This run uses the IHP SG13G2 PDK with a modified .lib file. The gates' delay, capacitance and power values were changed, so the results differ from those of the original IHP SG13G2. The other PDK files (.lef, .gds, wire RC) are unchanged.

--- src/rtl/pmem_line_responder.sv ---
// pmem_line_responder
//
// Responder end of the 128-bit cache-line memory interface driven by the L2
// cache. Each line request is broken into NWORDS word transfers on a narrow
// word-wide memory port. Read words are gathered into a line buffer. A written
// line is scattered into words, word 0 being the least significant bits.
//
// Ports
//   clk, reset        clock and synchronous active-high reset
//   pmem_address      line request address (byte offset bits ignored)
//   pmem_read/write   level line requests, held until pmem_resp
//   pmem_wdata        line write data
//   pmem_rdata        assembled read line, updated when a read completes
//   pmem_resp         one-cycle completion pulse
//   wmem_address      word byte address
//   wmem_read/write   word strobes, held until wmem_resp
//   wmem_wdata        word write data
//   wmem_rdata        word read data, valid with wmem_resp
//   wmem_resp         word completion pulse
//   busy              high whenever a line transfer is in progress
module pmem_line_responder #(
    parameter int LINE_WIDTH = 128,
    parameter int WORD_WIDTH = 16
) (
    input  logic                  clk,
    input  logic                  reset,
    input  logic [15:0]           pmem_address,
    input  logic                  pmem_read,
    input  logic                  pmem_write,
    input  logic [LINE_WIDTH-1:0] pmem_wdata,
    output logic [LINE_WIDTH-1:0] pmem_rdata,
    output logic                  pmem_resp,
    output logic [15:0]           wmem_address,
    output logic                  wmem_read,
    output logic                  wmem_write,
    output logic [WORD_WIDTH-1:0] wmem_wdata,
    input  logic [WORD_WIDTH-1:0] wmem_rdata,
    input  logic                  wmem_resp,
    output logic                  busy
);

    localparam int NWORDS     = LINE_WIDTH / WORD_WIDTH;
    localparam int CNT_W      = $clog2(NWORDS);
    localparam int LINE_OFF_W = $clog2(LINE_WIDTH / 8);
    localparam int WORD_OFF_W = $clog2(WORD_WIDTH / 8);
    localparam int BASE_W     = 16 - LINE_OFF_W;

    typedef enum logic [2:0] {
        IDLE,
        RD_WORD,
        WR_WORD,
        GAP,
        RESP
    } state_t;

    state_t                  state;
    logic                    is_write;
    logic [BASE_W-1:0]       line_base;
    logic [CNT_W-1:0]        count;
    logic [LINE_WIDTH-1:0]   wr_line;
    logic [LINE_WIDTH-1:0]   rd_buf;
    logic [LINE_WIDTH-1:0]   rd_filled;
    logic                    last_word;
    logic                    unused_addr_bits;

    // The byte offset within a line never reaches memory.
    assign unused_addr_bits = ^pmem_address[LINE_OFF_W-1:0];

    assign last_word = (count == CNT_W'(NWORDS - 1));

    // The counter sits directly above the word byte offset, so it can never
    // carry into the line-base bits.
    function automatic logic [15:0] word_addr(input logic [BASE_W-1:0] base,
                                              input logic [CNT_W-1:0]  cnt);
        return 16'({base, cnt}) << WORD_OFF_W;
    endfunction

    // Read buffer with the word arriving this cycle merged in, so the final
    // word can be presented on pmem_rdata at the same edge that enters RESP.
    always_comb begin
        rd_filled = rd_buf;
        rd_filled[int'(count)*WORD_WIDTH +: WORD_WIDTH] = wmem_rdata;
    end

    // Single FSM. Every output is a register set on the transition into the
    // state that owns it, so strobes and pmem_resp never glitch.
    always_ff @(posedge clk) begin
        if (reset) begin
            state        <= IDLE;
            is_write     <= 1'b0;
            line_base    <= '0;
            count        <= '0;
            wr_line      <= '0;
            rd_buf       <= '0;
            pmem_rdata   <= '0;
            pmem_resp    <= 1'b0;
            wmem_address <= '0;
            wmem_read    <= 1'b0;
            wmem_write   <= 1'b0;
            wmem_wdata   <= '0;
            busy         <= 1'b0;
        end else begin
            case (state)
                IDLE: begin
                    pmem_resp <= 1'b0;
                    // A write takes priority when both requests are present.
                    if (pmem_write || pmem_read) begin
                        line_base    <= pmem_address[15 -: BASE_W];
                        count        <= '0;
                        is_write     <= pmem_write;
                        wmem_address <= word_addr(pmem_address[15 -: BASE_W], '0);
                        busy         <= 1'b1;
                        if (pmem_write) begin
                            wr_line    <= pmem_wdata;
                            wmem_wdata <= pmem_wdata[WORD_WIDTH-1:0];
                            wmem_write <= 1'b1;
                            state      <= WR_WORD;
                        end else begin
                            wmem_read <= 1'b1;
                            state     <= RD_WORD;
                        end
                    end
                end

                RD_WORD, WR_WORD: begin
                    if (wmem_resp) begin
                        wmem_read  <= 1'b0;
                        wmem_write <= 1'b0;
                        count      <= count + CNT_W'(1);
                        if (state == RD_WORD) begin
                            rd_buf <= rd_filled;
                        end
                        if (last_word) begin
                            pmem_resp <= 1'b1;
                            if (state == RD_WORD) begin
                                pmem_rdata <= rd_filled;
                            end
                            state <= RESP;
                        end else begin
                            state <= GAP;
                        end
                    end
                end

                // One idle cycle between words; the counter has already
                // advanced, so the next word's address and data load here.
                GAP: begin
                    wmem_address <= word_addr(line_base, count);
                    wmem_wdata   <= wr_line[int'(count)*WORD_WIDTH +: WORD_WIDTH];
                    if (is_write) begin
                        wmem_write <= 1'b1;
                        state      <= WR_WORD;
                    end else begin
                        wmem_read <= 1'b1;
                        state     <= RD_WORD;
                    end
                end

                RESP: begin
                    pmem_resp <= 1'b0;
                    busy      <= 1'b0;
                    state     <= IDLE;
                end

                default: begin
                    state <= IDLE;
                end
            endcase
        end
    end

endmodule

--- config.mk ---
export PLATFORM = ihp-sg13g2
export DESIGN_NAME = pmem_line_responder
export DESIGN_NICKNAME = d
export VERILOG_FILES = /design/src/rtl/pmem_line_responder.sv
export SDC_FILE = /design/constraint.sdc
export NUM_CORES = 1
export LEC_CHECK = 0
export ABC_AREA = 1
export BUFFER_PORTS_ARGS = -buffer_cell sg13g2_buf_2
export CORE_ASPECT_RATIO = 0.8
export CORE_MARGIN = 20
export CORE_UTILIZATION = 52
export CTS_CLUSTER_SIZE = 4
export DETAILED_ROUTE_END_ITERATION = 16
export GPL_ROUTABILITY_DRIVEN = 0
export LIB_FILES = /design/modified/sg13g2_stdcell_typ_1p20V_25C.lib
export PLACE_DENSITY_LB_ADDON = 0.12
export SYNTH_ARGS = -nofsm -noshare
export SYNTH_HDL_FRONTEND = slang
export SYNTH_SLANG_ARGS = --single-unit
--- constraint.sdc ---
create_clock -name clk -period 1.2 [get_ports clk]
set_input_delay 0.18 -clock clk [delete_from_list [all_inputs] [get_ports clk]]
set_output_delay 0.18 -clock clk [all_outputs]
set_load 0.01 [all_outputs]
--- ihp-sg13g2_excerpts/config.mk ---
# From ihp-sg13g2/config.mk (excerpt)
# A value set with ?= is a default, which the design's own settings replace.
export DONT_USE_CELLS += \
sg13g2_lgcp_1 \
sg13g2_sighold \
sg13g2_slgcp_1 \
sg13g2_dfrbp_2
export IO_PLACER_V ?= Metal2
export IO_PLACER_H ?= Metal3
export MIN_ROUTING_LAYER    ?= Metal2
export MAX_ROUTING_LAYER    ?= Metal5
--- ihp-sg13g2_excerpts/tech.lef ---
# From ihp-sg13g2/lef/sg13g2_tech.lef (excerpt)
LAYER Metal1
  TYPE ROUTING ;
  DIRECTION HORIZONTAL ;
  PITCH 0.42 ;
  WIDTH 0.16 ;
END Metal1
LAYER Metal2
  TYPE ROUTING ;
  DIRECTION VERTICAL ;
  PITCH 0.48 ;
  WIDTH 0.20 ;
END Metal2
LAYER Metal3
  TYPE ROUTING ;
  DIRECTION HORIZONTAL ;
  PITCH 0.42 ;
  WIDTH 0.20 ;
END Metal3
LAYER Metal4
  TYPE ROUTING ;
  DIRECTION VERTICAL ;
  PITCH 0.48 ;
  WIDTH 0.20 ;
END Metal4
LAYER Metal5
  TYPE ROUTING ;
  DIRECTION HORIZONTAL ;
  PITCH 0.42 ;
  WIDTH 0.20 ;
END Metal5
# From ihp-sg13g2/lef/sg13g2_stdcell.lef (excerpt)
SITE CoreSite
  CLASS CORE ;
  SIZE 0.48 BY 3.78 ;
END CoreSite
--- ihp-sg13g2_excerpts/setRC.tcl ---
# From ihp-sg13g2/setRC.tcl (excerpt)
# kohm/um and pF/um, for estimates until the routed wires are extracted.
set_layer_rc -layer Metal2 -resistance 2.53519E-03 -capacitance 1.69121E-04
set_layer_rc -layer Metal3 -resistance 1.54329E-03 -capacitance 1.82832E-04
set_layer_rc -layer Metal4 -resistance 6.31424E-04 -capacitance 1.66454E-04
set_layer_rc -layer Metal5 -resistance 6.84051E-04 -capacitance 8.57431E-05
set_wire_rc -signal -resistance 2.07259E-03 -capacitance 1.73072E-04
set_wire_rc -clock -resistance 2.48603E-03 -capacitance 1.44812E-04
--- ihp-sg13g2_excerpts/modified/cells.lib ---
/* modified .lib (not the original values) */
/* An excerpt, not the whole library; the values are the modified ones that the flow read. It holds,
   for a selection of cell families, the type with the most instances after synthesis (run 1). It
   also covers part of the worst setup path after synthesis (run 1). Delay tables are given for some
   arcs of that path, cut to the rows and columns near its slews and loads. Further tables are
   examples, with their first few index points only. Other cells, attributes and tables are omitted.
   */
/* /design/modified/sg13g2_stdcell_typ_1p20V_25C.lib (modified) */
library (sg13g2_stdcell_typ_1p20V_25C) {
  delay_model : table_lookup;
  capacitive_load_unit (1,pf);
  leakage_power_unit : "1pW";
  time_unit : "1ns";
  voltage_unit : "1V";
  input_threshold_pct_fall : 50;
  input_threshold_pct_rise : 50;
  nom_voltage : 1.2;
  output_threshold_pct_fall : 50;
  output_threshold_pct_rise : 50;
  slew_lower_threshold_pct_fall : 20;
  slew_lower_threshold_pct_rise : 20;
  slew_upper_threshold_pct_fall : 80;
  slew_upper_threshold_pct_rise : 80;
  power_lut_template (POWER_7x7ds1) {
    variable_1 : input_transition_time;
    variable_2 : total_output_net_capacitance;
  }
  lu_table_template (TIMING_DELAY_7x7ds1) {
    variable_1 : input_net_transition;
    variable_2 : total_output_net_capacitance;
  }
  power_lut_template (passive_POWER_7x1ds1) {
    variable_1 : input_transition_time;
  }
  cell (sg13g2_a21oi_1) {
    area : 9.072;
    cell_leakage_power : 139.662;
    pin (Y) {
      direction : "output";
      function : "!((A1*A2)+B1)";
      timing () {
        related_pin : "A1";
        timing_sense : negative_unate;
        timing_type : combinational;
        cell_rise (TIMING_DELAY_7x7ds1) {
          index_1 ("0.0186, 0.0966, 0.174");
          index_2 ("0.001, 0.0234, 0.039");
          values ( \
            "0.045972, 0.175129, 0.263361", \
            "0.0711948, 0.206939, 0.295587", \
            "0.0850019, 0.233683, 0.323459" \
          );
        }
      }
    }
    pin (A1) {
      direction : "input";
      capacitance : 0.00328517;
    }
    pin (A2) {
      direction : "input";
      capacitance : 0.00332394;
    }
    pin (B1) {
      direction : "input";
      capacitance : 0.00313734;
    }
  }
  cell (sg13g2_buf_1) {
    area : 7.2576;
    cell_leakage_power : 269.173;
    pin (X) {
      direction : "output";
      function : "A";
    }
    pin (A) {
      direction : "input";
      capacitance : 0.00269343;
    }
  }
  cell (sg13g2_buf_16) {
    area : 45.36;
    pin (X) {
      direction : "output";
      function : "A";
      timing () {
        related_pin : "A";
        timing_sense : positive_unate;
        timing_type : combinational;
        cell_fall (TIMING_DELAY_7x7ds1) {
          index_1 ("0.0186, 0.0966");
          index_2 ("0.001, 0.3744, 0.624");
          values ( \
            "0.0852159, 0.174906, 0.223171", \
            "0.135212, 0.226649, 0.274795" \
          );
        }
      }
    }
    pin (A) {
      direction : "input";
      capacitance : 0.0202894;
    }
  }
  cell (sg13g2_buf_8) {
    area : 23.5872;
    pin (X) {
      direction : "output";
      function : "A";
      timing () {
        related_pin : "A";
        timing_sense : positive_unate;
        timing_type : combinational;
        cell_rise (TIMING_DELAY_7x7ds1) {
          index_1 ("0.0186, 0.0966, 0.174");
          index_2 ("0.001, 0.1872");
          values ( \
            "0.075425, 0.17376", \
            "0.126466, 0.226388", \
            "0.159673, 0.262246" \
          );
        }
      }
    }
    pin (A) {
      direction : "input";
      capacitance : 0.0101933;
    }
  }
  cell (sg13g2_dfrbpq_1) {
    area : 48.9888;
    cell_leakage_power : 1026.14;
    pin (Q) {
      direction : "output";
      function : "IQ";
      timing () {
        related_pin : "CLK";
        timing_sense : non_unate;
        timing_type : rising_edge;
        cell_rise (TIMING_DELAY_7x7ds1) {
          index_1 ("0.0186, 0.0966");
          index_2 ("0.001, 0.0234, 0.039");
          values ( \
            "0.151623, 0.214909, 0.256926", \
            "0.188067, 0.251911, 0.29404" \
          );
        }
      }
    }
    pin (CLK) {
      direction : "input";
      capacitance : 0.00329592;
      internal_power () {
        rise_power (passive_POWER_7x1ds1) {
          index_1 ("0.0186, 0.0966");
          values ( \
            "0.0145818, 0.0140719" \
          );
        }
      }
    }
    pin (D) {
      direction : "input";
      capacitance : 0.00168935;
    }
    pin (RESET_B) {
      direction : "input";
      capacitance : 0.00605313;
    }
    ff (IQ,IQN) {
      clear : "RESET_B'";
      clocked_on : "CLK";
      next_state : "D";
    }
  }
  cell (sg13g2_inv_1) {
    area : 5.4432;
    cell_leakage_power : 105.215;
    pin (Y) {
      direction : "output";
      function : "!(A)";
    }
    pin (A) {
      direction : "input";
      capacitance : 0.00289612;
    }
  }
  cell (sg13g2_inv_4) {
    area : 10.8864;
    pin (Y) {
      direction : "output";
      function : "!(A)";
      timing () {
        related_pin : "A";
        timing_sense : negative_unate;
        timing_type : combinational;
        cell_fall (TIMING_DELAY_7x7ds1) {
          index_1 ("0.0186, 0.0966, 0.174");
          index_2 ("0.001, 0.0936");
          values ( \
            "0.0201681, 0.0894217", \
            "0.0396556, 0.145919", \
            "0.049518, 0.188017" \
          );
        }
      }
    }
    pin (A) {
      direction : "input";
      capacitance : 0.0113333;
    }
  }
  cell (sg13g2_nand2_1) {
    area : 7.2576;
    cell_leakage_power : 142.992;
    pin (Y) {
      direction : "output";
      function : "!(A*B)";
      internal_power () {
        related_pin : "B";
        rise_power (POWER_7x7ds1) {
          index_1 ("0.0186, 0.0966, 0.174");
          index_2 ("0.001, 0.0234");
          values ( \
            "0.00287722, 0.00309485", \
            "0.00265221, 0.00289405", \
            "0.00282381, 0.0028031" \
          );
        }
      }
    }
    pin (A) {
      direction : "input";
      capacitance : 0.00268391;
    }
    pin (B) {
      direction : "input";
      capacitance : 0.00276965;
    }
  }
  cell (sg13g2_nand2_2) {
    area : 10.8864;
    pin (Y) {
      direction : "output";
      function : "!(A*B)";
      timing () {
        related_pin : "A";
        timing_sense : negative_unate;
        timing_type : combinational;
        cell_fall (TIMING_DELAY_7x7ds1) {
          index_1 ("0.0186, 0.0966, 0.174");
          index_2 ("0.001, 0.0468, 0.078");
          values ( \
            "0.0285918, 0.132342, 0.200835", \
            "0.0501241, 0.174982, 0.244307", \
            "0.0622732, 0.212018, 0.285596" \
          );
        }
      }
    }
    pin (A) {
      direction : "input";
      capacitance : 0.00520021;
    }
    pin (B) {
      direction : "input";
      capacitance : 0.00531321;
    }
  }
  cell (sg13g2_nor2_1) {
    area : 7.2576;
    cell_leakage_power : 144.287;
    pin (Y) {
      direction : "output";
      function : "!(A+B)";
      internal_power () {
        related_pin : "B";
        rise_power (POWER_7x7ds1) {
          index_1 ("0.0186, 0.0966");
          index_2 ("0.001, 0.0234, 0.039");
          values ( \
            "0.00272673, 0.00323673, 0.0032398", \
            "0.0026249, 0.00292754, 0.0029709" \
          );
        }
      }
    }
    pin (A) {
      direction : "input";
      capacitance : 0.00243254;
    }
    pin (B) {
      direction : "input";
      capacitance : 0.00233525;
    }
  }
  cell (sg13g2_nor2_2) {
    area : 10.8864;
    pin (Y) {
      direction : "output";
      function : "!(A+B)";
      timing () {
        related_pin : "A";
        timing_sense : negative_unate;
        timing_type : combinational;
        cell_rise (TIMING_DELAY_7x7ds1) {
          index_1 ("0.0186, 0.0966, 0.174");
          index_2 ("0.001, 0.0234, 0.039");
          values ( \
            "0.0390007, 0.105141, 0.150044", \
            "0.0621008, 0.135529, 0.18122", \
            "0.0738445, 0.159123, 0.207479" \
          );
        }
      }
    }
    pin (A) {
      direction : "input";
      capacitance : 0.00464266;
    }
    pin (B) {
      direction : "input";
      capacitance : 0.00448346;
    }
  }
  cell (sg13g2_nor3_2) {
    area : 16.3296;
    pin (Y) {
      direction : "output";
      function : "!(A+B+C)";
      timing () {
        related_pin : "C";
        timing_sense : negative_unate;
        timing_type : combinational;
        cell_fall (TIMING_DELAY_7x7ds1) {
          index_1 ("0.0186, 0.0966");
          index_2 ("0.001, 0.0468");
          values ( \
            "0.0216966, 0.0742884", \
            "0.0429566, 0.120246" \
          );
        }
      }
    }
    pin (A) {
      direction : "input";
      capacitance : 0.00460775;
    }
    pin (B) {
      direction : "input";
      capacitance : 0.00460144;
    }
    pin (C) {
      direction : "input";
      capacitance : 0.00445748;
    }
  }
  cell (sg13g2_o21ai_1) {
    area : 9.072;
    cell_leakage_power : 324.198;
    pin (Y) {
      direction : "output";
      function : "!((A1+A2)*B1)";
      timing () {
        related_pin : "A1";
        timing_sense : negative_unate;
        timing_type : combinational;
        cell_rise (TIMING_DELAY_7x7ds1) {
          index_1 ("0.0186, 0.0966, 0.174");
          index_2 ("0.001, 0.0234, 0.039");
          values ( \
            "0.112962, 0.37793, 0.559363", \
            "0.161139, 0.432694, 0.614606", \
            "0.192464, 0.479563, 0.66214" \
          );
        }
      }
    }
    pin (A1) {
      direction : "input";
      capacitance : 0.00296696;
    }
    pin (A2) {
      direction : "input";
      capacitance : 0.00293973;
    }
    pin (B1) {
      direction : "input";
      capacitance : 0.00282447;
    }
  }
  cell (sg13g2_tiehi) {
    area : 7.2576;
    cell_leakage_power : 98.1317;
    pin (L_HI) {
      direction : "output";
      function : "1";
    }
  }
}
(results with the modified .lib)
### The excerpt's cells in the synthesized netlist (run 1)

Instances and area:

| cell | number | area (um2) |
|---|---|---|
| nor2_1 | 775 | 5624.6 |
| dfrbpq_1 | 422 | 20673.3 |
| nand2_1 | 259 | 1879.7 |
| a21oi_1 | 103 | 934.4 |
| nor2_2 | 97 | 1056.0 |
| o21ai_1 | 92 | 834.6 |
| inv_1 | 84 | 457.2 |
| buf_1 | 70 | 508.0 |
| nor3_2 | 60 | 979.8 |
| buf_8 | 48 | 1132.2 |
| buf_16 | 12 | 544.3 |
| inv_4 | 5 | 54.4 |
| nand2_2 | 3 | 32.7 |
| tiehi | 1 | 7.3 |
| types not in the excerpt (15) | 477 | 4855.3 |
| all cells | 2508 | 39573.8 |

### Cell delays on the worst setup path before layout (run 1)

No wires, ideal clock.

| start of the path | value |
|---|---|
| path kind | register to register |
| clock arrival at the launching flip-flop | 0.0000 ns |

Arc by arc:

| cell | timing arc | transitions | input slew (ns) | fanout | load (pF) | cell delay (ns) |
|---|---|---|---|---|---|---|
| dfrbpq_1 | CLK->Q | rise->rise | 0.0000 | 1 | 0.0104 | 0.1693 |
| buf_8 | A->X | rise->rise | 0.0515 | 6 | 0.0294 | 0.1120 |
| inv_4 | A->Y | rise->fall | 0.0398 | 3 | 0.0096 | 0.0329 |
| nor2_2 | A->Y | fall->rise | 0.0215 | 1 | 0.0104 | 0.0676 |
| buf_8 | A->X | rise->rise | 0.0602 | 7 | 0.0261 | 0.1160 |
| nand2_2 | A->Y | rise->fall | 0.0382 | 4 | 0.0120 | 0.0602 |
| nor2_2 | A->Y | fall->rise | 0.0532 | 1 | 0.0104 | 0.0783 |
| buf_8 | A->X | rise->rise | 0.0624 | 7 | 0.0999 | 0.1568 |
| inv_16 | A->Y | rise->fall | 0.0856 | 5 | 0.0484 | 0.0532 |
| buf_16 | A->X | fall->fall | 0.0346 | 10 | 0.1995 | 0.1433 |
| buf_16 | A->X | fall->fall | 0.0716 | 10 | 0.0468 | 0.1303 |
| nor2_2 | A->Y | fall->rise | 0.0356 | 1 | 0.0046 | 0.0549 |
| nor3_2 | C->Y | rise->fall | 0.0559 | 1 | 0.0017 | 0.0328 |

| at the end point | value |
|---|---|
| arrival time | 1.2077 ns |
| required time | 1.0722 ns |
| path slack | -0.1355 ns |

(results with the modified .lib)
==> flow_results.xml, run 1 <==
<?xml version="1.0" encoding="UTF-8"?>
<metrics>
  <group name="run_status">
    <metric name="status" unit="">complete, but fails checks</metric>
    <metric name="violations_in_the_final_reports" unit="">max-fanout violations, negative setup slack</metric>
  </group>
  <group name="grt">
    <metric name="grt_use_metal2" unit="%">33.3</metric>
    <metric name="vias_in_the_first_global_route" unit="">21317</metric>
    <metric name="metal4_track_demand_over_resource" unit="%">0.596</metric>
    <metric name="grt_pass1_wl" unit="mm">158</metric>
    <metric name="highest_utilization_routing_layer_at_the_global_route_stage" unit="">Metal2</metric>
    <metric name="global_route.usage.metal3" unit="%">21.7</metric>
    <metric name="grt_max_degree" unit="">17</metric>
    <metric name="grt_antenna_before_repair" unit="">0</metric>
    <metric name="grt_overflow" unit="">0</metric>
    <metric name="gr-usage-all-layers" unit="%">13.6</metric>
  </group>
  <group name="synthesis">
    <metric name="ys_types" unit="">29</metric>
    <metric name="yosys_most_used_dff" unit="">dfrbpq_1</metric>
    <metric name="ys_ff_latch" unit="">422</metric>
    <metric name="postSynthCellCount" unit="">2508</metric>
    <metric name="per_instance_average_area_after_synthesis" unit="sq um">15.8</metric>
    <metric name="syn_area" unit="sq mm">0.0396</metric>
    <metric name="ys_warn_count" unit="">1</metric>
    <metric name="share_of_the_yosys_chip_area_belonging_to_registers" unit="%">52.2</metric>
  </group>
  <group name="drt">
    <metric name="drcViolationCount" unit="">0</metric>
    <metric name="drt-pass1-iter-count" unit="">5</metric>
    <metric name="vias" unit="">21596</metric>
    <metric name="avgViaCountPerCell" unit="">5.69</metric>
    <metric name="detail-route-antenna-nets" unit="">0</metric>
    <metric name="drt_iter0_markers" unit="">1438</metric>
    <metric name="avgRoutedWirePerCell" unit="um">30.5</metric>
    <metric name="wirelength" unit="mm">116</metric>
  </group>
  <group name="clocking">
    <metric name="cts_buffers" unit="">123</metric>
    <metric name="insertion_delay" unit="ns">0.51</metric>
    <metric name="maximum_buffer_depth_of_the_clock_tree" unit="">3</metric>
    <metric name="clkSinkCount" unit="">422</metric>
    <metric name="tritoncts" unit="">done</metric>
    <metric name="htreeDepth" unit="">4</metric>
    <metric name="cts.root.buffer_cell" unit="">buf_16</metric>
    <metric name="clk_transition_reported_paths" unit="ns">0.03</metric>
  </group>
  <group name="sta">
    <metric name="final.setup_skew" unit="ns">0.0120</metric>
    <metric name="setup_slack" unit="ns">-0.280</metric>
    <metric name="finalWorstPathRequiredPeriod" unit="ns">1.48</metric>
    <metric name="clock.fmax" unit="MHz">676</metric>
    <metric name="final-max-slew-violation-count" unit="">0</metric>
    <metric name="fin_crit_sh" unit="%">123</metric>
    <metric name="timing.final.hold_violations" unit="">0</metric>
    <metric name="max_fanout_violation_count" unit="">1</metric>
    <metric name="timing.final.setup_violations" unit="">418</metric>
    <metric name="max-slew-margin-rel" unit="%">80.6</metric>
    <metric name="fin_setup_tns" unit="ns">-52.00</metric>
    <metric name="tightestPinTransition" unit="ns">0.486</metric>
    <metric name="rsz0062_at_grt" unit="">yes</metric>
  </group>
  <group name="floorplanning">
    <metric name="core_area" unit="sq mm">0.0746</metric>
    <metric name="initial_utilization" unit="%">53.1</metric>
    <metric name="total_number_of_placement_rows" unit="">64</metric>
    <metric name="floorplan.die.height" unit="um">287</metric>
    <metric name="tap_count" unit="">0</metric>
    <metric name="die_width" unit="um">348</metric>
    <metric name="number_of_top_level_design_ports" unit="">329</metric>
    <metric name="die_area" unit="sq mm">0.0999</metric>
  </group>
  <group name="worst_setup_path">
    <metric name="wp_data_arrival" unit="ns">1.88</metric>
    <metric name="critPathKind" unit="">reg2reg</metric>
    <metric name="required" unit="ns">1.60</metric>
    <metric name="critical_path.max_fanout" unit="">8</metric>
    <metric name="timing.critical_path.to_type" unit="">register</metric>
    <metric name="timing.critical_path.from_type" unit="">register</metric>
  </group>
  <group name="layout">
    <metric name="drive_above_1_share" unit="%">38.5</metric>
    <metric name="n_antenna_cell" unit="">0</metric>
    <metric name="final_nets" unit="">3957</metric>
    <metric name="flow.area_growth_from_synthesis" unit="%">58.8</metric>
  </group>
  <group name="job">
    <metric name="number_of_maximum_capacitance_violations" unit="">0</metric>
  </group>
  <group name="pwr">
    <metric name="vdd_drop_max" unit="V">0.0305</metric>
    <metric name="power_leakage" unit="uW">2.97</metric>
    <metric name="pwr_density_cell" unit="mW/mm^2">1150</metric>
    <metric name="p_total" unit="uW">72100</metric>
  </group>
  <group name="place">
    <metric name="dpl.hpwl" unit="mm">75.5</metric>
    <metric name="portbufs" unit="">323</metric>
  </group>
  <group name="min_path">
    <metric name="min_path_type" unit="">in2reg</metric>
  </group>
</metrics>
kinds of logic (layout without fill, tap and decap cells):
family / after synthesis / in the layout / synth area share [%]
compound gates: 261 / 261 / 6.73
simple gates: 1531 / 1531 / 31.9
flops: 422 / 422 / 52.2
other cells: 2 / 423 / 0.0367
buf+inv: 292 / 1160 / 9.05
report_power, final:
group	switching (uW)	internal, uW	total (uW)
clock network	6600	18000	24600
logic	7510	9120	16600
registers	1060	29900	30900
total	15200	56900	72100
critical path, cell delays in order (launching register included):
cell and delay (ns):
dfrbpq_2 0.19, buf_1 0.10, inv_2 0.05, nand2_2 0.07
nor2_2 0.19, inv_8 0.14, buf_2 0.17, nor2_1 0.11
nor2_1 0.12, nor3_1 0.16, nor2b_1 0.07
layout make-up:
class,instances,area (sq um)
Sequential cell,422,20700
Inverter,95,597
Clock inverter,1,7.26
Tie cell,423,3070
Fill cell,2376,11700
Clock buffer,129,5850
Timing Repair Buffer,935,14900
Multi-Input combinational cell,1792,17700
final timing paths:
check,startpoint,to,cells past startpoint,slack (ns)
setup reg to reg,state[2],wmem_wdata[15],10,-0.28
setup / recovery,state[2],wmem_wdata[15],10,-0.28
hold reg to reg,wr_line[16],wr_line[16],2,0.29
hold / removal,wmem_rdata[14],pmem_rdata[94],5,0.06
metal layers:
metal,vias to the layer above,wire length [um]
Metal2,10134,60700
Metal1,10547,-
Metal4,15,6330
Metal5,-,58
Metal3,900,48600
sequential cells by signal, summed over array words and instances, names as in the netlist, 3 cells and up:
name,count
count,3
line_base,12
state,3
rd_buf,112
wr_line,128
pmem_rdata,128
wmem_address,15
wmem_wdata,16
layout by cell type, fill, tap and decap left out, types with 106 or more instances in the layout:
cell / n
nor2_1: 531
tiehi: 422
dfrbpq_1: 417
buf_2: 394
nor2_2: 341
nand2_1: 244
nor3_2: 227
buf_16: 227
buf_1: 144
dlygate4sd3_1: 143
buf_8: 139
nor3_1: 106
Yosys cell counts (38+ instances only):
library cell	instances	area share, %
a21oi_1	103	2.4
buf_1	70	1.3
buf_4	38	1.4
buf_8	48	2.9
dfrbpq_1	422	52
inv_1	84	1.2
nand2_1	259	4.7
nor2_1	775	14
nor2_2	97	2.7
nor2b_1	42	0.96
nor3_1	273	6.3
nor3_2	60	2.5
o21ai_1	92	2.1
timing repair:
item / in CTS / in global routing
pin swaps: 51 / 122
endpoints found under the setup margin: 411 / 421
setup buffers: 47 / 33
resized for setup: 326 / 534
endpoints found under the hold margin: 168 / 1
hold buffers: 142 / 1
stage by stage:
step           cell area (sq um)  hold WS, ns  instances  setup slack (ns)  util, %
6_report                   62800       0.0598       3797            -0.280     84.3
4_1_cts                    58600       -0.167       3772            -0.202     78.6
3_5_place_dp               47400        0.289       3454            -0.391     63.5
3_3_place_gp               47300        0.284       3452            -0.308     63.5
2_1_floorplan              42700        0.275       2929            -0.127        -
5_1_grt                    62800       0.0232       3797            -0.349     84.3
No activity file was read; power rests on OpenSTA's default activity.
==> run 2, diff against run 1 <==
--- a/config.mk
+++ b/config.mk
@@ -15,6 +15,7 @@
 export GPL_ROUTABILITY_DRIVEN = 0
 export LIB_FILES = /design/modified/sg13g2_stdcell_typ_1p20V_25C.lib
 export PLACE_DENSITY_LB_ADDON = 0.12
+export SETUP_SLACK_MARGIN = 0.3
 export SYNTH_ARGS = -nofsm -noshare
 export SYNTH_HDL_FRONTEND = slang
 export SYNTH_SLANG_ARGS = --single-unit
(results with the modified .lib)
==> flow_results.xml, run 2 (synthesis gave the netlist of run 1 again) <==
<?xml version="1.0" encoding="UTF-8"?>
<metrics>
  <group name="layout">
    <metric name="layout.cells.most_common_list" unit="">nor2_1 (556), tiehi (422), dfrbpq_1 (416)</metric>
    <metric name="final_nets" unit="">3957</metric>
    <metric name="top_regs" unit="">pmem_rdata: 128 flops, wr_line: 128 flops, rd_buf: 112 flops</metric>
    <metric name="flow.area_growth_from_synthesis" unit="%">56.2</metric>
    <metric name="commonest_non_fill_non_tap_cell_in_the_layout" unit="">nor2_1</metric>
    <metric name="finish.utilization" unit="%">82.9</metric>
    <metric name="n_antenna_cell" unit="">0</metric>
    <metric name="drive_above_1_share" unit="%">37.1</metric>
  </group>
  <group name="sta">
    <metric name="max_fanout_violation_count" unit="">1</metric>
    <metric name="tightestPinTransition" unit="ns">0.455</metric>
    <metric name="final.setup_skew" unit="ns">0.0311</metric>
    <metric name="timing.final.setup_violations" unit="">407</metric>
    <metric name="final-max-slew-violation-count" unit="">0</metric>
    <metric name="timing.final.hold_violations" unit="">0</metric>
    <metric name="max-slew-margin-rel" unit="%">81.9</metric>
    <metric name="fin_crit_sh" unit="%">120</metric>
    <metric name="finalWorstPathRequiredPeriod" unit="ns">1.44</metric>
    <metric name="rsz0062_at_grt" unit="">yes</metric>
    <metric name="fin_setup_tns" unit="ns">-55.73</metric>
    <metric name="clock.fmax" unit="MHz">697</metric>
    <metric name="setup_slack" unit="ns">-0.235</metric>
  </group>
  <group name="clocking">
    <metric name="htreeDepth" unit="">4</metric>
    <metric name="clkSinkCount" unit="">422</metric>
    <metric name="cts.root.buffer_cell" unit="">buf_16</metric>
    <metric name="tritoncts" unit="">done</metric>
    <metric name="cts_buffers" unit="">123</metric>
    <metric name="insertion_delay" unit="ns">0.52</metric>
    <metric name="clk_transition_reported_paths" unit="ns">0.03</metric>
    <metric name="maximum_buffer_depth_of_the_clock_tree" unit="">3</metric>
  </group>
  <group name="drt">
    <metric name="wirelength" unit="mm">111</metric>
    <metric name="avgViaCountPerCell" unit="">5.59</metric>
    <metric name="vias" unit="">21247</metric>
    <metric name="detail-route-antenna-nets" unit="">0</metric>
    <metric name="drt_iter0_markers" unit="">1296</metric>
    <metric name="drcViolationCount" unit="">0</metric>
    <metric name="avgRoutedWirePerCell" unit="um">29.1</metric>
    <metric name="drt-pass1-iter-count" unit="">5</metric>
  </group>
  <group name="worst_setup_path">
    <metric name="critical_path.max_fanout" unit="">7</metric>
    <metric name="timing.critical_path.to_type" unit="">register</metric>
    <metric name="r2r-start" unit="">count[0]</metric>
    <metric name="worstSetupStartpoint" unit="">count[0]</metric>
    <metric name="cp_cell_instances" unit="">nor2_2 &gt; nand2_2 &gt; buf_16 &gt; buf_16 &gt; o21ai_1 &gt; buf_2 &gt; nor2_2 &gt; nor3_2</metric>
    <metric name="critPathSlowestCell" unit="">o21ai_1</metric>
    <metric name="critical_path_buf_inv_count" unit="">3</metric>
    <metric name="cpLargestDelayFamily" unit="">buffers and inverters</metric>
    <metric name="required" unit="ns">1.58</metric>
    <metric name="critPathKind" unit="">reg2reg</metric>
    <metric name="timing.critical_path.from_type" unit="">register</metric>
    <metric name="wp_data_arrival" unit="ns">1.82</metric>
    <metric name="worst_path_largest_cell_delay" unit="ns">0.22</metric>
  </group>
  <group name="floorplanning">
    <metric name="die_width" unit="um">348</metric>
    <metric name="number_of_top_level_design_ports" unit="">329</metric>
    <metric name="tap_count" unit="">0</metric>
    <metric name="core_area" unit="sq mm">0.0746</metric>
    <metric name="total_number_of_placement_rows" unit="">64</metric>
    <metric name="initial_utilization" unit="%">53.1</metric>
    <metric name="die_area" unit="sq mm">0.0999</metric>
    <metric name="floorplan.die.height" unit="um">287</metric>
  </group>
  <group name="grt">
    <metric name="grt_overflow" unit="">0</metric>
    <metric name="vias_in_the_first_global_route" unit="">21493</metric>
    <metric name="grt_antenna_before_repair" unit="">0</metric>
    <metric name="grt_pass1_wl" unit="mm">158</metric>
    <metric name="grt_max_degree" unit="">17</metric>
    <metric name="gr-usage-all-layers" unit="%">13.5</metric>
  </group>
  <group name="pwr">
    <metric name="p_total" unit="uW">71500</metric>
    <metric name="power_share_of_the_clock_group" unit="%">34.4</metric>
    <metric name="net-switching-power" unit="uW">15000</metric>
    <metric name="power_leakage" unit="uW">3.00</metric>
    <metric name="pwr_density_cell" unit="mW/mm^2">1160</metric>
    <metric name="share_of_power_burned_in_registers" unit="%">43.2</metric>
    <metric name="cell_internal_pwr" unit="uW">56500</metric>
    <metric name="switching_share" unit="%">21.0</metric>
    <metric name="combinationalPowerShare" unit="%">22.4</metric>
    <metric name="vdd_drop_max" unit="V">0.0272</metric>
  </group>
  <group name="place">
    <metric name="portbufs" unit="">323</metric>
    <metric name="dpl.hpwl" unit="mm">74.4</metric>
  </group>
  <group name="min_path">
    <metric name="min_path_type" unit="">in2reg</metric>
    <metric name="hp-start" unit="">wmem_rdata[9]</metric>
  </group>
  <group name="run_status">
    <metric name="violations_in_the_final_reports" unit="">max-fanout violations, negative setup slack</metric>
    <metric name="status" unit="">complete, but fails checks</metric>
  </group>
  <group name="job">
    <metric name="number_of_maximum_capacitance_violations" unit="">0</metric>
  </group>
</metrics>
[run 2: timing repair]
item | CTS | global route
hold buffers | 141 | 0
endpoints found under the setup margin | 584 | 585
gates cloned | 0 | 0
setup buffers | 42 | 23
hold endpoints to repair | 167 | 0
resized for setup | 329 | 317
pin swaps | 53 | 80
[run 2: area by class of cell]
cell class,count,area [sq um]
Multi-Input combinational cell,1792,17300
Inverter,95,613
Clock buffer,134,5890
Fill cell,2502,12700
Tie cell,423,3070
Timing Repair Buffer,935,14200
Clock inverter,1,7.26
Sequential cell,422,20700
[run 2: routing by layer]
metal	vias to the layer above	global-route usage [%]	wire, um
Metal1	10547	-	-
Metal5	-	0	115
Metal4	16	0.721	5200
Metal3	694	21.6	47500
Metal2	9990	33.1	57800
[run 2: power by group through the flow]
| stage | combinational (uW) | clock [uW] | sequential (uW) |
|---|---|---|---|
| floorplan | 7750 | 0 | 30700 |
| global placement | 10700 | 0 | 30900 |
| detailed placement | 11000 | 0 | 31000 |
| CTS | 13400 | 24600 | 30800 |
| global route | 17000 | 25200 | 31000 |
| finish | 16000 | 24600 | 30900 |
[run 2: worst paths after layout]
kind | depth (start not counted) | slack (ns) | to
min | 5 | 0.04 | pmem_rdata[89]
min reg2reg | 2 | 0.29 | wr_line[52]
max | 8 | -0.24 | pmem_rdata[66]
max reg2reg | 8 | -0.24 | pmem_rdata[66]
[run 2: metrics by stage]
step | setup slack (ns) | hold slack [ns] | cell area, sq um | cells
final | -0.235 | 0.0422 | 61800 | 3802
after global routing | -0.422 | -0.0323 | 61800 | 3802
after CTS | -0.180 | 0.00536 | 59100 | 3779
after detailed placement | -0.465 | 0.280 | 48100 | 3461
after global placement | -0.313 | 0.277 | 48100 | 3459
after floorplan | -0.127 | 0.268 | 43300 | 2929
[run 2: worst reg2reg max path, delay by kind of cell (launching register included)]
family          cells  stage delay, ns
flops               1            0.21
simple gates        4            0.37
compound gates      1            0.22
buf+inv             3            0.50
==> run 3, diff against run 2 <==
--- a/config.mk
+++ b/config.mk
@@ -5,14 +5,14 @@
 export SDC_FILE = /design/constraint.sdc
 export NUM_CORES = 1
 export LEC_CHECK = 0
-export ABC_AREA = 1
 export BUFFER_PORTS_ARGS = -buffer_cell sg13g2_buf_2
 export CORE_ASPECT_RATIO = 0.8
 export CORE_MARGIN = 20
-export CORE_UTILIZATION = 52
+export CORE_UTILIZATION = 51
 export CTS_CLUSTER_SIZE = 4
 export DETAILED_ROUTE_END_ITERATION = 16
 export GPL_ROUTABILITY_DRIVEN = 0
+export GPL_TIMING_DRIVEN = 1
 export LIB_FILES = /design/modified/sg13g2_stdcell_typ_1p20V_25C.lib
 export PLACE_DENSITY_LB_ADDON = 0.12
 export SETUP_SLACK_MARGIN = 0.3
(results with the modified .lib)
==> flow_results.xml, run 3 <==
<?xml version="1.0" encoding="UTF-8"?>
<metrics>
  <group name="run_status">
    <metric name="status" unit="">complete, but fails checks</metric>
    <metric name="violations_in_the_final_reports" unit="">max-fanout violations, negative setup slack</metric>
  </group>
  <group name="layout">
    <metric name="top_regs" unit="">pmem_rdata: 128 flops, wr_line: 128 flops, rd_buf: 112 flops</metric>
    <metric name="layout.cells.most_common_list" unit="">tiehi (422), dfrbpq_1 (416), nand2_1 (412)</metric>
    <metric name="commonest_non_fill_non_tap_cell_in_the_layout" unit="">tiehi</metric>
    <metric name="flow.area_growth_from_synthesis" unit="%">57.3</metric>
    <metric name="n_antenna_cell" unit="">0</metric>
    <metric name="final_nets" unit="">3464</metric>
    <metric name="final_cell_area" unit="sq mm">0.0577</metric>
    <metric name="drive_above_1_share" unit="%">37.5</metric>
  </group>
  <group name="sta">
    <metric name="fin_setup_tns" unit="ns">-33.50</metric>
    <metric name="max-slew-margin-rel" unit="%">88.1</metric>
    <metric name="timing.final.setup_violations" unit="">400</metric>
    <metric name="clock.fmax" unit="MHz">725</metric>
    <metric name="final-max-slew-violation-count" unit="">0</metric>
    <metric name="setup_slack" unit="ns">-0.179</metric>
    <metric name="finalWorstPathRequiredPeriod" unit="ns">1.38</metric>
    <metric name="timing.final.hold_violations" unit="">0</metric>
    <metric name="rsz0062_at_grt" unit="">yes</metric>
    <metric name="fin_crit_sh" unit="%">115</metric>
    <metric name="max_fanout_violation_count" unit="">1</metric>
    <metric name="final.setup_skew" unit="ns">0.0111</metric>
    <metric name="tightestPinTransition" unit="ns">0.297</metric>
  </group>
  <group name="clocking">
    <metric name="htreeDepth" unit="">4</metric>
    <metric name="clk_transition_reported_paths" unit="ns">0.03</metric>
    <metric name="insertion_delay" unit="ns">0.51</metric>
    <metric name="cts.root.buffer_cell" unit="">buf_16</metric>
    <metric name="clkSinkCount" unit="">422</metric>
    <metric name="maximum_buffer_depth_of_the_clock_tree" unit="">3</metric>
    <metric name="cts_buffers" unit="">123</metric>
    <metric name="tritoncts" unit="">done</metric>
  </group>
  <group name="drt">
    <metric name="drt-pass1-iter-count" unit="">5</metric>
    <metric name="detail-route-antenna-nets" unit="">0</metric>
    <metric name="wirelength" unit="mm">99.1</metric>
    <metric name="avgViaCountPerCell" unit="">5.61</metric>
    <metric name="vias" unit="">18574</metric>
    <metric name="avgRoutedWirePerCell" unit="um">29.9</metric>
    <metric name="drt_iter0_markers" unit="">928</metric>
    <metric name="drcViolationCount" unit="">0</metric>
  </group>
  <group name="worst_setup_path">
    <metric name="timing.critical_path.from_type" unit="">register</metric>
    <metric name="worstSetupStartpoint" unit="">state[0]</metric>
    <metric name="critical_path.max_fanout" unit="">7</metric>
    <metric name="wp_data_arrival" unit="ns">1.76</metric>
    <metric name="required" unit="ns">1.58</metric>
    <metric name="timing.critical_path.to_type" unit="">register</metric>
    <metric name="critPathKind" unit="">reg2reg</metric>
    <metric name="reg2regPathDepth" unit="">7</metric>
    <metric name="r2r-start" unit="">state[0]</metric>
  </group>
  <group name="place">
    <metric name="placed_area" unit="sq mm">0.0445</metric>
    <metric name="dpl.hpwl" unit="mm">67.8</metric>
    <metric name="portbufs" unit="">323</metric>
  </group>
  <group name="floorplanning">
    <metric name="tap_count" unit="">0</metric>
    <metric name="core_area" unit="sq mm">0.0702</metric>
    <metric name="total_number_of_placement_rows" unit="">62</metric>
    <metric name="die_area" unit="sq mm">0.0951</metric>
    <metric name="initial_utilization" unit="%">52.2</metric>
    <metric name="floorplan.die.height" unit="um">280</metric>
    <metric name="number_of_top_level_design_ports" unit="">329</metric>
    <metric name="die_width" unit="um">340</metric>
  </group>
  <group name="synthesis">
    <metric name="synth.most_common_cell" unit="">nand2_1</metric>
    <metric name="share_of_the_yosys_chip_area_belonging_to_registers" unit="%">56.4</metric>
    <metric name="yosysTopAreaCell" unit="">dfrbpq_1</metric>
    <metric name="yosys_most_used_dff" unit="">dfrbpq_1</metric>
    <metric name="synth_top_area_share" unit="%">56.4</metric>
    <metric name="ys_warn_count" unit="">1</metric>
    <metric name="syn_area" unit="sq mm">0.0367</metric>
    <metric name="ys_types" unit="">41</metric>
    <metric name="ys_ff_latch" unit="">422</metric>
    <metric name="per_instance_average_area_after_synthesis" unit="sq um">17.6</metric>
    <metric name="postSynthCellCount" unit="">2085</metric>
    <metric name="yosys-top-cells-area" unit="">dfrbpq_1 (56%), nand2_1 (13%), a21oi_1 (8.8%)</metric>
    <metric name="netlist_top_cells_count" unit="">nand2_1 (653), dfrbpq_1 (422), a21oi_1 (357), nor2_1 (122), buf_1 (79)</metric>
  </group>
  <group name="pwr">
    <metric name="switching_share" unit="%">17.7</metric>
    <metric name="power_leakage" unit="uW">2.77</metric>
    <metric name="share_of_power_burned_in_registers" unit="%">45.4</metric>
    <metric name="combinationalPowerShare" unit="%">14.5</metric>
    <metric name="net-switching-power" unit="uW">10900</metric>
    <metric name="pwr_density_cell" unit="mW/mm^2">1070</metric>
    <metric name="cell_internal_pwr" unit="uW">50600</metric>
    <metric name="vdd_drop_max" unit="V">0.0192</metric>
    <metric name="power_share_of_the_clock_group" unit="%">40.1</metric>
  </group>
  <group name="grt">
    <metric name="gr-usage-all-layers" unit="%">13.0</metric>
    <metric name="vias_in_the_first_global_route" unit="">19149</metric>
    <metric name="grt_pass1_wl" unit="mm">144</metric>
    <metric name="grt_antenna_before_repair" unit="">0</metric>
    <metric name="grt_max_degree" unit="">17</metric>
    <metric name="grt_overflow" unit="">0</metric>
  </group>
  <group name="job">
    <metric name="number_of_maximum_capacitance_violations" unit="">0</metric>
  </group>
  <group name="min_path">
    <metric name="hold_depth" unit="">3</metric>
    <metric name="min_path_type" unit="">in2reg</metric>
    <metric name="hp-start" unit="">wmem_rdata[4]</metric>
  </group>
</metrics>
==> run 3: worst max-delay path, cell delays in order (launching register included) <==
cell and delay, ns:
dfrbpq_2 0.21, buf_1 0.12, nand2b_2 0.08, buf_8 0.14
or4_1 0.34, buf_2 0.20, nand2_1 0.09, a21oi_2 0.07
==> run 3: cell type report <==
| type | count | area [sq um] |
|---|---|---|
| multi-input cells | 1448 | 15500 |
| inverters | 7 | 41.7 |
| fillers | 2409 | 12500 |
| repair buffers | 874 | 12500 |
| clock inverters | 1 | 7.26 |
| tie cells | 423 | 3070 |
| flip-flops and latches | 422 | 20700 |
| clock buffers | 135 | 5890 |
==> run 3: per-layer routing <==
| metal | GRT usage, % | wire [um] | part of all wire [%] |
|---|---|---|---|
| Metal5 | 0.0249 | 14 | 0.014 |
| Metal4 | 1.12 | 4190 | 4.2 |
| Metal3 | 20.3 | 42600 | 43 |
| Metal2 | 31.9 | 52300 | 53 |
==> run 3: cells by family (layout without fill, tap and decap cells) <==
| group | after synthesis | in the layout | synth area share, % |
|---|---|---|---|
| xor gates and xnor gates | 2 | 2 | 0.0792 |
| AOI/OAI and AO/OA | 431 | 431 | 10.8 |
| other | 2 | 423 | 0.0396 |
| and+or+nand+nor | 951 | 951 | 20.7 |
| muxes | 64 | 64 | 4.91 |
| buffers and inverters | 213 | 1017 | 7.08 |
| DFF | 422 | 422 | 56.4 |
==> run 3: worst paths after layout <==
check	to	slack, ns
setup / recovery	rd_buf[19]	-0.18
hold / removal	rd_buf[100]	0.04
setup reg to reg	rd_buf[19]	-0.18
hold reg to reg	wmem_write	0.28
==> run 3: repair_timing <==
item | 4_1_cts | 5_1_grt
pin swaps | 114 | 156
setup buffers | 25 | 12
endpoints found under the hold margin | 189 | 1
resized for setup | 276 | 380
endpoints found under the setup margin | 585 | 585
hold buffers | 157 | 1
==> run 3: power groups by stage <==
| stage | sequential, uW | clock, uW | combinational, uW |
|---|---|---|---|
| 6_report | 27900 | 24700 | 8940 |
| 5_1_grt | 28000 | 25200 | 9450 |
| 3_3_place_gp | 28100 | 0 | 6320 |
| 4_1_cts | 27900 | 24600 | 7890 |
| 3_5_place_dp | 28100 | 0 | 6440 |
| 2_1_floorplan | 28000 | 0 | 4480 |
==> run 3: through the flow <==
stage	hold slack, ns	util [%]	instances	setup WS, ns	power, uW
after floorplan	0.268	-	2506	-0.0892	32500
after global placement	0.264	63.4	2977	-0.300	34400
after detailed placement	0.278	63.4	2979	-0.314	34600
after CTS	0.000558	78.6	3297	-0.135	60400
after global routing	0.00272	82.2	3310	-0.260	62700
final	0.0395	82.2	3310	-0.179	61500
